--- src/rtl/ram_port_arbiter_if.sv ---
// ram_port_arbiter_if: requester-side bus of the RAM port arbiter.
// Masters (processors or testbench) drive requests and consume read responses;
// the arbiter is the slave that grants and routes responses back.
interface ram_port_arbiter_if #(
  parameter int NUM_REQ    = 2,
  parameter int DATA_WIDTH = 8,
  parameter int ADDR_WIDTH = 8
);

  logic [NUM_REQ-1:0]            req_valid;
  logic [NUM_REQ-1:0]            req_we;
  logic [NUM_REQ*ADDR_WIDTH-1:0] req_addr;
  logic [NUM_REQ*DATA_WIDTH-1:0] req_wdata;
  logic [NUM_REQ-1:0]            req_ready;
  logic [NUM_REQ-1:0]            rsp_valid;
  logic [DATA_WIDTH-1:0]         rsp_data;

  modport master (
    output req_valid,
    output req_we,
    output req_addr,
    output req_wdata,
    input  req_ready,
    input  rsp_valid,
    input  rsp_data
  );

  modport slave (
    input  req_valid,
    input  req_we,
    input  req_addr,
    input  req_wdata,
    output req_ready,
    output rsp_valid,
    output rsp_data
  );

endinterface

--- src/rtl/ram_port_arbiter.sv ---
// ram_port_arbiter: shares one simple dual-port RAM (1 read + 1 write port,
// 1-cycle registered read) between NUM_REQ requesters. Independent round-robin
// for reads and writes, same-address read/write conflict resolution with a
// one-cycle read deferral limit, registered RAM commands, and a two-stage tag
// pipeline that steers read data back to the issuing requester.
module ram_port_arbiter #(
  parameter  int NUM_REQ         = 2,
  parameter  int DATA_SIZE_BYTES = 1,
  parameter  int ADDR_WIDTH      = 8,
  localparam int DATA_WIDTH      = DATA_SIZE_BYTES * 8
) (
  input  logic                  clk,
  input  logic                  rst,
  ram_port_arbiter_if.slave     io_bus,
  output logic                  o_ram_rd_en,
  output logic [ADDR_WIDTH-1:0] o_ram_rd_addr,
  output logic                  o_ram_wr_en,
  output logic [ADDR_WIDTH-1:0] o_ram_wr_addr,
  output logic [DATA_WIDTH-1:0] o_ram_wr_data,
  input  logic [DATA_WIDTH-1:0] i_ram_rd_data,
  input  logic                  i_ram_rd_valid
);

  localparam int PTR_W = (NUM_REQ > 1) ? $clog2(NUM_REQ) : 1;
  localparam logic [PTR_W-1:0] LAST_IDX = PTR_W'(NUM_REQ - 1);

  // Round-robin pointers and the conflict deferral flag
  logic [PTR_W-1:0] r_rdPtr;
  logic [PTR_W-1:0] r_wrPtr;
  logic             r_rdDefer;

  // Read tag pipeline, aligned with the RAM's registered read
  logic             r_pend1;
  logic             r_pend2;
  logic [PTR_W-1:0] r_tag1;
  logic [PTR_W-1:0] r_tag2;

  // Combinational arbitration results
  logic [NUM_REQ-1:0]    w_rdCand;
  logic [NUM_REQ-1:0]    w_wrCand;
  logic [NUM_REQ-1:0]    w_rdOneHot;
  logic [NUM_REQ-1:0]    w_wrOneHot;
  logic                  w_rdFound;
  logic                  w_wrFound;
  logic [PTR_W-1:0]      w_rdIdx;
  logic [PTR_W-1:0]      w_wrIdx;
  logic [ADDR_WIDTH-1:0] w_rdAddr;
  logic [ADDR_WIDTH-1:0] w_wrAddr;
  logic [DATA_WIDTH-1:0] w_wrData;
  logic                  w_conflict;
  logic                  w_rdGrant;
  logic                  w_wrGrant;

  // Round-robin pick: first candidate at or above ptr, else first overall (wrap)
  function automatic logic [NUM_REQ-1:0] rrOneHot(
    input logic [NUM_REQ-1:0] cand,
    input logic [PTR_W-1:0]   ptr
  );
    logic found;
    rrOneHot = '0;
    found    = 1'b0;
    for (int i = 0; i < NUM_REQ; i++) begin
      if (!found && cand[i] && (PTR_W'(i) >= ptr)) begin
        rrOneHot[i] = 1'b1;
        found       = 1'b1;
      end
    end
    for (int i = 0; i < NUM_REQ; i++) begin
      if (!found && cand[i]) begin
        rrOneHot[i] = 1'b1;
        found       = 1'b1;
      end
    end
  endfunction

  // Pointer advance: granted index + 1, wrapping at the last requester
  function automatic logic [PTR_W-1:0] nextPtr(input logic [PTR_W-1:0] idx);
    nextPtr = (idx == LAST_IDX) ? '0 : idx + PTR_W'(1);
  endfunction

  // Find read and write winners and decode their index, address and data
  always_comb begin
    w_rdCand   = io_bus.req_valid & ~io_bus.req_we;
    w_wrCand   = io_bus.req_valid &  io_bus.req_we;
    w_rdOneHot = rrOneHot(w_rdCand, r_rdPtr);
    w_wrOneHot = rrOneHot(w_wrCand, r_wrPtr);
    w_rdFound  = |w_rdOneHot;
    w_wrFound  = |w_wrOneHot;
    w_rdIdx    = '0;
    w_wrIdx    = '0;
    w_rdAddr   = '0;
    w_wrAddr   = '0;
    w_wrData   = '0;
    for (int i = 0; i < NUM_REQ; i++) begin
      if (w_rdOneHot[i]) begin
        w_rdIdx  = PTR_W'(i);
        w_rdAddr = io_bus.req_addr[i*ADDR_WIDTH +: ADDR_WIDTH];
      end
      if (w_wrOneHot[i]) begin
        w_wrIdx  = PTR_W'(i);
        w_wrAddr = io_bus.req_addr[i*ADDR_WIDTH +: ADDR_WIDTH];
        w_wrData = io_bus.req_wdata[i*DATA_WIDTH +: DATA_WIDTH];
      end
    end
  end

  // Same-address conflict: write wins first, the deferred read wins next time
  always_comb begin
    w_conflict = w_rdFound && w_wrFound && (w_rdAddr == w_wrAddr);
    w_rdGrant  = w_rdFound && (!w_conflict ||  r_rdDefer);
    w_wrGrant  = w_wrFound && (!w_conflict || !r_rdDefer);
  end

  // Ready strobes to the winners; nothing is accepted while reset is held
  always_comb begin
    io_bus.req_ready = '0;
    if (!rst) begin
      io_bus.req_ready = (w_rdGrant ? w_rdOneHot : '0) |
                         (w_wrGrant ? w_wrOneHot : '0);
    end
  end

  // Pointer and deferral state update
  always_ff @(posedge clk or posedge rst) begin
    if (rst) begin
      r_rdPtr   <= '0;
      r_wrPtr   <= '0;
      r_rdDefer <= 1'b0;
    end else begin
      if (w_rdGrant) r_rdPtr <= nextPtr(w_rdIdx);
      if (w_wrGrant) r_wrPtr <= nextPtr(w_wrIdx);
      if (w_conflict && !r_rdDefer) r_rdDefer <= 1'b1;
      else if (w_rdGrant)           r_rdDefer <= 1'b0;
    end
  end

  // Registered RAM commands; address/data hold when no grant
  always_ff @(posedge clk or posedge rst) begin
    if (rst) begin
      o_ram_rd_en   <= 1'b0;
      o_ram_rd_addr <= '0;
      o_ram_wr_en   <= 1'b0;
      o_ram_wr_addr <= '0;
      o_ram_wr_data <= '0;
    end else begin
      o_ram_rd_en <= w_rdGrant;
      o_ram_wr_en <= w_wrGrant;
      if (w_rdGrant) o_ram_rd_addr <= w_rdAddr;
      if (w_wrGrant) begin
        o_ram_wr_addr <= w_wrAddr;
        o_ram_wr_data <= w_wrData;
      end
    end
  end

  // Two-stage tag pipeline matching command register plus RAM read latency
  always_ff @(posedge clk or posedge rst) begin
    if (rst) begin
      r_pend1 <= 1'b0;
      r_pend2 <= 1'b0;
      r_tag1  <= '0;
      r_tag2  <= '0;
    end else begin
      r_pend1 <= w_rdGrant;
      if (w_rdGrant) r_tag1 <= w_rdIdx;
      r_pend2 <= r_pend1;
      r_tag2  <= r_tag1;
    end
  end

  // Steer the response strobe to the issuing requester; data is shared
  always_comb begin
    io_bus.rsp_valid = '0;
    for (int i = 0; i < NUM_REQ; i++) begin
      io_bus.rsp_valid[i] = r_pend2 && (r_tag2 == PTR_W'(i));
    end
    io_bus.rsp_data = i_ram_rd_data;
  end

  // The RAM's read-valid must line up with the tag pipeline's last stage
  property p_rdValidAligned;
    @(posedge clk) disable iff (rst) (i_ram_rd_valid == r_pend2);
  endproperty
  a_rdValidAligned: assert property (p_rdValidAligned);

endmodule

--- src/flat_wrapper.sv ---
// flat-port wrapper written by rule: the top's interface ports become plain ports
module ram_port_arbiter_flat 
#(
  parameter  int NUM_REQ         = 2,
  parameter  int DATA_SIZE_BYTES = 1,
  parameter  int ADDR_WIDTH      = 8,
  localparam int DATA_WIDTH      = DATA_SIZE_BYTES * 8
)
  (clk, rst, o_ram_rd_en, o_ram_rd_addr, o_ram_wr_en, o_ram_wr_addr, o_ram_wr_data, i_ram_rd_data, i_ram_rd_valid, io_bus_req_valid, io_bus_req_we, io_bus_req_addr, io_bus_req_wdata, io_bus_req_ready, io_bus_rsp_valid, io_bus_rsp_data);
  ram_port_arbiter_if #(.NUM_REQ(NUM_REQ), .DATA_WIDTH((8)), .ADDR_WIDTH(ADDR_WIDTH)) io_bus_i ();
  input  logic clk;
  input  logic rst;
  output logic o_ram_rd_en;
  output logic [ADDR_WIDTH-1:0] o_ram_rd_addr;
  output logic o_ram_wr_en;
  output logic [ADDR_WIDTH-1:0] o_ram_wr_addr;
  output logic [DATA_WIDTH-1:0] o_ram_wr_data;
  input  logic [DATA_WIDTH-1:0] i_ram_rd_data;
  input  logic i_ram_rd_valid;
  input wire logic [$bits(io_bus_i.req_valid)-1:0] io_bus_req_valid;
  input wire logic [$bits(io_bus_i.req_we)-1:0] io_bus_req_we;
  input wire logic [$bits(io_bus_i.req_addr)-1:0] io_bus_req_addr;
  input wire logic [$bits(io_bus_i.req_wdata)-1:0] io_bus_req_wdata;
  output wire logic [$bits(io_bus_i.req_ready)-1:0] io_bus_req_ready;
  output wire logic [$bits(io_bus_i.rsp_valid)-1:0] io_bus_rsp_valid;
  output wire logic [$bits(io_bus_i.rsp_data)-1:0] io_bus_rsp_data;
  assign io_bus_i.req_valid = io_bus_req_valid;
  assign io_bus_i.req_we = io_bus_req_we;
  assign io_bus_i.req_addr = io_bus_req_addr;
  assign io_bus_i.req_wdata = io_bus_req_wdata;
  assign io_bus_req_ready = io_bus_i.req_ready;
  assign io_bus_rsp_valid = io_bus_i.rsp_valid;
  assign io_bus_rsp_data = io_bus_i.rsp_data;
  ram_port_arbiter #(.NUM_REQ(NUM_REQ), .DATA_SIZE_BYTES(DATA_SIZE_BYTES), .ADDR_WIDTH(ADDR_WIDTH)) u_core (.clk(clk), .rst(rst), .io_bus(io_bus_i), .o_ram_rd_en(o_ram_rd_en), .o_ram_rd_addr(o_ram_rd_addr), .o_ram_wr_en(o_ram_wr_en), .o_ram_wr_addr(o_ram_wr_addr), .o_ram_wr_data(o_ram_wr_data), .i_ram_rd_data(i_ram_rd_data), .i_ram_rd_valid(i_ram_rd_valid));
endmodule
--- config.mk ---
export PLATFORM = asap7
export DESIGN_NAME = ram_port_arbiter_flat
export DESIGN_NICKNAME = d
export VERILOG_FILES = /design/src/rtl/ram_port_arbiter_if.sv /design/src/rtl/ram_port_arbiter.sv /design/src/flat_wrapper.sv
export SDC_FILE = /design/constraint.sdc
export NUM_CORES = 1
export LEC_CHECK = 0
export BUFFER_PORTS_ARGS = -buffer_cell BUFx2_ASAP7_75t_R
export CAP_MARGIN = 20
export CORE_ASPECT_RATIO = 2
export CORE_MARGIN = 1
export CORE_UTILIZATION = 35
export CORNER = TC
export CTS_CLUSTER_SIZE = 25
export DETAILED_ROUTE_END_ITERATION = 10
export PLACE_DENSITY_LB_ADDON = 0.1
export SYNTH_ARGS = -nofsm -noshare
export SYNTH_HDL_FRONTEND = slang
export SYNTH_SLANG_ARGS = --single-unit
--- constraint.sdc ---
# times in ps, capacitances in fF
create_clock -name clk -period 518 [get_ports clk]
set_clock_uncertainty 20 [all_clocks]
set_input_delay 25.9 -clock clk [delete_from_list [all_inputs] [get_ports clk]]
set_output_delay 25.9 -clock clk [all_outputs]
set_load 2 [all_outputs]
==> results.md, run 1 <==
Status:
- The flow ran to the end, and the final reports show no timing, DRC or antenna violations.

Clocking:
- The level count of the clock H-tree is 2.
- The number of buffers inserted by post-CTS setup repair is 0.
- The TritonCTS clock tree is done.
- The root buffer cell chosen for the clock tree is BUFx4.
- The TritonCTS sink count is 32.
- The number of buffers created by CTS is 5.
- The later pin in the worst-skew pair is clocked with a latency of between 50 and 60 ps.
- The deepest clock path buffer count is 2.
- Clock-pin slew was measured on the worst setup and hold paths at 22 ps.

Power and ir drop:
- The cell leakage power is 28.83 nW.
- The switching power of the nets is 72.35 uW.
- The share of total power dissipated in sequential elements is 0.368.
- The worst vdd rail ir drop is 1415 uV.
- The internal power consumption is 136.3 uW.
- The total power density per cell area is 4830 nW/um^2.
- Of the total power, the clock network draws 0.258.
- Of the total power, combinational logic draws 0.374.
- Of the total power, the share spent switching nets is 0.3466.

Run:
- The max-capacitance violation count is 0.

Logic synthesis:
- The fraction of synthesis flops using an asynchronous set or reset pin is 1.000.
- For this run, the number of Yosys warnings is 1.
- Among all flip-flop cells after synthesis, the most frequent one is DFFASRHQNx1.
- Summing every instance area after synthesis gives between 30 and 40 sq um.
- Ranked by instance count, the synthesized netlist is headed by 43 x INVx1, 32 x DFFASRHQNx1, 21 x OA21x2, 20 x AO21x1, 19 x AND3x1.
- The leading area contributor after synthesis is DFFASRHQNx1.
- Of the post-synthesis cell area, the dominant cell type holds 0.3680.
- A synthesized cell averages 0.1293 sq um.
- The part of the Yosys area used for sequential elements is 0.3680.
- The most instantiated library cell after synthesis is INVx1.
- The count of unique library cells instantiated by Yosys is 34.
- Ranked by total cell area, the synthesized netlist is headed by DFFASRHQNx1 37%, OA21x2 6.5%, AOI21x1 6.0%.
- Synthesis inferred 32 register bits.
- The cell count after synthesis came out at 255.

Cells and area:
- The number of antenna diodes in the final layout is 0.
- Across the whole layout, storage elements account for 12.13 sq um.
- The number of nets in the layout is 415.
- The fraction of final layout cells with drive strength greater than 1 is 0.4146.
- The largest registers in the layout are u_core.o_ram_rd_addr (8), u_core.o_ram_wr_addr (8), u_core.o_ram_wr_data (8).
- Measured on the finished design, the core utilization comes to 0.4705.
- After routing the design area is 43.22 sq um.
- The post-synthesis to final-layout area growth is 31.09%.
- The count of fill cells added during filler insertion is 535.
- The area taken by multi-input logic gates is ~17 sq um.
- The non-filler instance count after layout is ~470.

Worst setup path:
- The type of the worst setup path is reg -> out.
- STA classifies the critical path startpoint as a flop.
- The worst register-to-register path begins at u_core.r_rdPtr.
- The worst endpoint required time is about 470 ps.
- The register-to-register setup slack is just under 60 ps.
- Of all nets on the critical path, the largest fanout is 11.
- The critical path ends at io_bus_req_ready[1].
- The number of cell instances on the worst register-to-register path is 8.
- The type of destination of the critical path is a primary output.
- The endpoint of the lowest-slack register-to-register path is u_core.o_ram_wr_data[0].
- STA puts the critical path data arrival time at 458 ps.
- The most critical setup path has its startpoint at u_core.r_rdPtr.

Global route:
- The total grt overflow is 0.
- The wire length of the first global-routing pass is between 1000 and 1500 um.
- For this run, the total global-route usage over all layers was measured as 0.07600.
- Entering global routing, the biggest net connects 33 pins.
- The via count of the first global-routing pass came to 2705.

Floorplanning:
- The area of the core is 91.85 sq um.
- The initial utilization of the core area, before any placement, comes to 0.3589.
- After floorplanning, the core was divided into 50 placement rows.
- The floorplan step set the die height to 15.72 um.
- The horizontal die dimension is 8.862 um.
- The die covers roughly 140 sq um.
- The top-level I/O count is 85.

Placement:
- The number of instances in the placed design is 439.
- Detailed placement ended at an HPWL of roughly 660 um.
- Buffers placed on the I/O ports in this run total between 60 and 70.
- The weighted congestion reported at the end of routability-driven placement is just over 0.5.
- The total cell area at the placement stage is 40.71 sq um.

Detailed routing:
- The M2 wire length is roughly 280 um.
- The via density per instance is 5.964.
- The final routed DRC violation total is 0.
- The final antenna-violating net count is 0.
- In this run, the number of DRC markers left after iteration 0 of detailed routing was 54.
- After detailed routing, the M4 layer carries 60 um of wire.
- The pre-antenna-repair detailed-routing pass consisted of 3 iterations.
- Wire segments on M3 add up to 464 um in the final route.
- The via count of the routed design is 2797.
- The wire length per cell is 1.800 um.
- The total wire length is 844 um.

STA:
- The number of hold violations in the final report came to 0.
- The count of pins over their slew limit is 0.
- Setup repair after global routing left no endpoint under its margin.
- The number of setup violations in the final report is 0.
- The fmax is 1983 MHz.
- The worst hold slack is 1.238 ps.
- The slew of the pin with the lowest slew margin is 97.19 ps.
- The worst path in the final design needs a cycle of 504.2 ps, including I/O delays and setup.
- Headroom to the max-slew limit came out at 0.6963.
- The final-layout setup total negative slack is 0 ps.
- The final critical-path share of the clock period is 0.9734.

Hold path:
- The worst min-delay path category is in -> reg.
placed cells by master (no fill, tap or decap), types with 9 or more instances in the layout:
cell | Yosys | routed
AND3x1 | 19 | 19
AND2x2 | 10 | 10
OA21x2 | 21 | 21
TIEHIx1 | 1 | 32
NAND2x1 | 9 | 9
BUFx2 | 15 | 89
DFFASRHQNx1 | 32 | 32
AO32x1 | 14 | 14
BUFx3 | 3 | 9
INVx1 | 43 | 43
AOI21x1 | 17 | 17
AO21x1 | 20 | 20
metal layers:
metal	vias to the layer above	part of all wire	GRT usage
M7	-	0	0
M6	0	0	0.0004744
M5	2	0.050	0.03112
M4	45	0.071	0.02208
M3	135	0.55	0.1725
M2	1532	0.33	0.1399
M1	1083	-	-
cell families after synthesis:
| family | share of synthesized area |
|---|---|
| AOI/OAI and AO/OA | 0.3100 |
| buffers and inverters | 0.1238 |
| and+or+nand+nor | 0.1871 |
| DFF | 0.3680 |
| xor gates and xnor gates | 0.009730 |
| other | 0.001327 |
power by group through the flow:
stage	clock network [mW]	registers (mW)	logic, mW
floorplan	0	0.0783	0.0547
global placement	0	0.0785	0.0750
detailed placement	0	0.0786	0.0752
CTS	0.0550	0.0769	0.0786
global route	0.0573	0.0774	0.0823
finish	0.0539	0.0768	0.0781
area by class of cell:
class / instances / area share
tie: 32 / 0.03239
clock buffer: 6 / 0.01653
multi-input combinational: 156 / 0.3873
sequential: 32 / 0.2807
timing repair buffer: 98 / 0.1684
inverter: 43 / 0.04352
tap: 100 / 0.06748
clock inverter: 2 / 0.003711
metrics by stage:
step	power (mW)	setup slack, ps
6_report	0.2087	13.79
3_3_place_gp	0.1536	39.90
3_5_place_dp	0.1538	33.75
2_1_floorplan	0.1330	108.3
5_1_grt	0.2170	3.778
4_1_cts	0.2105	8.000
critical path: stages, from the launching register on:
cell and delay [ps]:
DFFASRHQNx1 80, OR3x2 57, AND2x2 34, AO32x1 33, AO221x1 32, OR5x2 76, AND3x1 36, OA21x2 28
BUFx2 22
repair_timing:
item	CTS	global route
gates resized for setup	2	0
endpoints found under the hold margin	44	1
pin swaps	0	2
hold buffers	21	1
setup endpoints to repair	2	1
worst min-delay path by stage:
stage          slack, ps                 from                      end  depth (start not counted)
2_1_floorplan         29        u_core.r_tag1            u_core.r_tag2                          1
3_3_place_gp          29   u_core.o_ram_rd_en           u_core.r_pend2                          1
3_5_place_dp          29   u_core.o_ram_rd_en           u_core.r_pend2                          1
4_1_cts              0.5  io_bus_req_addr[14]  u_core.o_ram_rd_addr[6]                          3
5_1_grt              0.8   io_bus_req_addr[1]  u_core.o_ram_wr_addr[1]                          3
6_report               1   io_bus_req_addr[7]  u_core.o_ram_wr_addr[7]                          4
Power figures use the tool's default switching activity.
==> inputs of run 2 (changes only) <==
--- a/config.mk
+++ b/config.mk
@@ -11,8 +11,9 @@
 export CORE_MARGIN = 1
 export CORE_UTILIZATION = 35
 export CORNER = TC
-export CTS_CLUSTER_SIZE = 25
+export CTS_CLUSTER_SIZE = 40
 export DETAILED_ROUTE_END_ITERATION = 10
+export MAX_ROUTING_LAYER = M5
 export PLACE_DENSITY_LB_ADDON = 0.1
 export SYNTH_ARGS = -nofsm -noshare
 export SYNTH_HDL_FRONTEND = slang
==> constraint.sdc (replaced) <==
# times in ps, capacitances in fF
create_clock -name clk -period 550 [get_ports clk]
set_clock_uncertainty 20 [all_clocks]
set_input_delay 27.5 -clock clk [delete_from_list [all_inputs] [get_ports clk]]
set_output_delay 27.5 -clock clk [all_outputs]
set_load 2 [all_outputs]
==> run 2 against run 1 <==
Net effect:
- cell area is 0.40% lower
- global-route usage up 2.3 points
- total power shrank 5.7%
- sequential share of layout area is 0.11 points higher
- first-iteration DRC count down 24%
- via count decreased by 2.5%
- clock power is 5.0% lower
- combinational power is 6.8% lower
==> results.md, run 2 (synthesis gave the netlist of run 1 again) <==
Hold path:
- The worst min-delay path category is in -> reg.
- The number of cells traversed by the worst hold path is 4 (unchanged).

Clocking:
- The deepest clock path buffer count was 2 (unchanged).
- The clock slew at the register clock pins of the worst setup and hold paths is 21 ps (about the same).
- The clock latency at the later pin of the worst-skew pair is 55 ps (about the same).
- The tree is rooted in a BUFx4.
- The TritonCTS sink count is 32 (unchanged).
- The TritonCTS clock tree is done.
- The number of buffers created by CTS was 5 (unchanged).
- The level count of the clock H-tree came to 2 (unchanged).

Floorplanning:
- The area of the core is 91.85 sq um (unchanged).
- The top-level I/O count is 85 (unchanged).
- The y dimension of the die came to 15.72 um (unchanged).
- The overall die area is 139.3 sq um (unchanged).
- The initial core utilization is 0.3589 (unchanged).
- The number of cell rows is 50 (unchanged).
- The horizontal die dimension was 8.862 um (unchanged).

Worst setup path:
- The worst endpoint required time is 502 ps (+30 ps).
- The setup path with the least slack is of type reg -> out.
- The family with the most delay on the worst path is compound AO/OA/AOI/OAI gates.
- The number of cell instances on the worst register-to-register path is 10 (+2).
- The endpoint arrival time on the critical path was 482 ps (+24 ps).
- The instance count on the critical path is 9 (+1).
- The critical path goes through OA21x2 -> BUFx3 -> AO21x1 -> AO221x1 -> AO221x1 -> OR5x2 -> AND3x1 -> OA21x2 -> BUFx2.
- The maximum fanout along the worst path came to 13 (+2).
- The delay of the slowest cell on the worst path is 79 ps (about the same).
- The largest individual stage delay along the critical path comes from the cell DFFASRHQNx1.
- STA classifies the critical path startpoint as a flop.
- STA classifies the critical path endpoint as a primary output.
- The combined buffer and inverter count along the critical path is 2 (+1).

Cells and area:
- The largest registers in the layout are u_core.o_ram_rd_addr (8), u_core.o_ram_wr_addr (8), u_core.o_ram_wr_data (8).
- The post-synthesis to final-layout area growth is 30.56%.
- The number of diodes added for antenna fixing was 0 (unchanged).
- The count of fill cells added during filler insertion is 569 (+6.4%).
- The fraction of final layout cells with drive strength greater than 1 was 0.4087 (-0.005915).
- Leaving out fill and tap cells, the most frequent cell in the layout is BUFx2.
- The number of nets in the layout came to 413 (-0.48%).
- In the layout the commonest cells are 88 x BUFx2, 43 x INVx1, 32 x DFFASRHQNx1, 32 x TIEHIx1, 21 x OA21x2.
- The non-filler instance count after layout is 467 (-0.43%).

STA:
- Static timing analysis puts the maximum clock frequency at 1889 MHz.
- The number of hold violations in the final report is 0 (unchanged).
- The number of setup violations in the final report was 0 (unchanged).
- Setup repair after global routing left no endpoint under its margin.
- The shortest period the worst path allows is 529.5 ps.
- The final-layout setup total negative slack is 0 ps (unchanged).
- Of the available clock period, the critical path in the final layout requires 0.9628.
- The slew of the pin with the lowest slew margin is 102.1 ps (+4.886 ps).
- The headroom to the max-slew limit is 0.6810 (-0.01527).
- The count of pins over their slew limit was 0 (unchanged).
- The worst hold slack is 2.565 ps (+1.327 ps).

Detailed routing:
- The M3 layer wire length in the routed design is 469 um (+1.1%).
- The final routed DRC violation total came to 0 (unchanged).
- The wire length per cell came to 1.818 um (+1.0%).
- The final antenna-violating net count came to 0 (unchanged).
- The via density per instance is 5.842 (-2.0%).
- The detailed-router iteration count before antenna repair is 3 (unchanged).
- The wire length on M4 is 45 um (-25%).
- The number of design-rule violations left by the first detailed-router iteration was 41 (-24%).
- The M2 wire length is 288 um (+4.3%).
- The total wire length is 849 um (+0.59%).
- The via count of the routed design came to 2728 (-2.5%).

Global route:
- The global routing usage summed across all routing layers is 0.09944 (+0.02344).
- The pin count of the biggest net entering global routing is 33 (unchanged).
- The total grt overflow is 0 (unchanged).
- The wire length of the first global-routing pass is 1299 um (-0.69%).
- The via count of the first global-routing pass is 2652 (-2.0%).

Status:
- The flow ran to the end, and the final reports show no timing, DRC or antenna violations.

Power and ir drop:
- The total power density per cell area is 4571 nW/um^2 (-5.4%).
- The post-layout total power is 196.7 uW (-5.7%).
- The worst vdd rail ir drop is 1415 uV (about the same).
- The cell leakage power is 28.60 nW (-0.79%).

Run:
- The max-capacitance violation count was 0 (unchanged).

Placement:
- The weighted congestion reported at the end of routability-driven placement is 0.5375 (+4.7%).
- The number of instances in the placed design is 437 (-0.46%).
- The total of buffers placed on input and output ports is 67 (unchanged).
- The sum of net half-perimeters after detailed placement is 664.8 um (+1.3%).
## run 2: cell types whose count changed in the layout (fill, tap and decap cells not counted), sizes merged
cell  change
BUF       -2
## run 2: worst register-to-register path, delay by kind of cell (launching register included)
kind | cells | stage delay [ps]
buffers and inverters | 3 | 106
flip-flops | 1 | 79
AND/OR/NAND/NOR | 2 | 101
AO/OA/AOI/OAI | 5 | 172
## run 2: timing repair
action	CTS	global route
setup buffers	1	0
gates cloned	0	0
hold buffers	20	1
hold endpoints to repair	43	1
pin swaps	1	0
gates resized for setup	0	1
setup endpoints to repair	1	1
## run 2: stage by stage
stage,util,instance area (sq um),worst slack (ps)
after floorplan,-,34.32,138.7
after global placement,0.4413,40.53,54.14
after detailed placement,0.4413,40.53,51.44
after CTS,0.4676,42.95,7.394
after global routing,0.4686,43.04,5.101
final,0.4686,43.04,20.48
## run 2: worst paths after layout
check	startpoint	to	slack, ps
max in group asynchronous	rst	u_core.o_ram_wr_addr[6]	466
worst max-delay path	u_core.r_wrPtr	io_bus_req_ready[1]	20
min in group asynchronous	rst	u_core.r_rdDefer	11
worst min register to register	u_core.o_ram_rd_en	u_core.r_pend2	29
worst min-delay path	io_bus_req_addr[4]	u_core.o_ram_wr_addr[4]	3
worst max register to register	u_core.r_wrPtr	u_core.o_ram_wr_data[3]	55
## run 2: where the power goes
part / switching, mW / internal [mW]
clock network: 0.0256 / 0.0256
registers: 0.00516 / 0.0675
logic: 0.0379 / 0.0349
## run 2: layout make-up
cell class / instances / area (sq um) / share of cell area
multi-input combinational: 156 / 16.72 / 0.3886
tap: 100 / 2.916 / 0.06775
inverter: 43 / 1.881 / 0.04370
tie: 32 / 1.400 / 0.03252
sequential: 32 / 12.13 / 0.2818
clock inverter: 2 / 0.1604 / 0.003726
clock buffer: 6 / 0.7144 / 0.01660
timing repair buffer: 96 / 7.115 / 0.1653
## run 2: routing by layer
metal	global-route usage	part of all wire
M7	-	0
M6	-	0
M5	0.03441	0.053
M4	0.01671	0.053
M3	0.1743	0.55
M2	0.1414	0.34
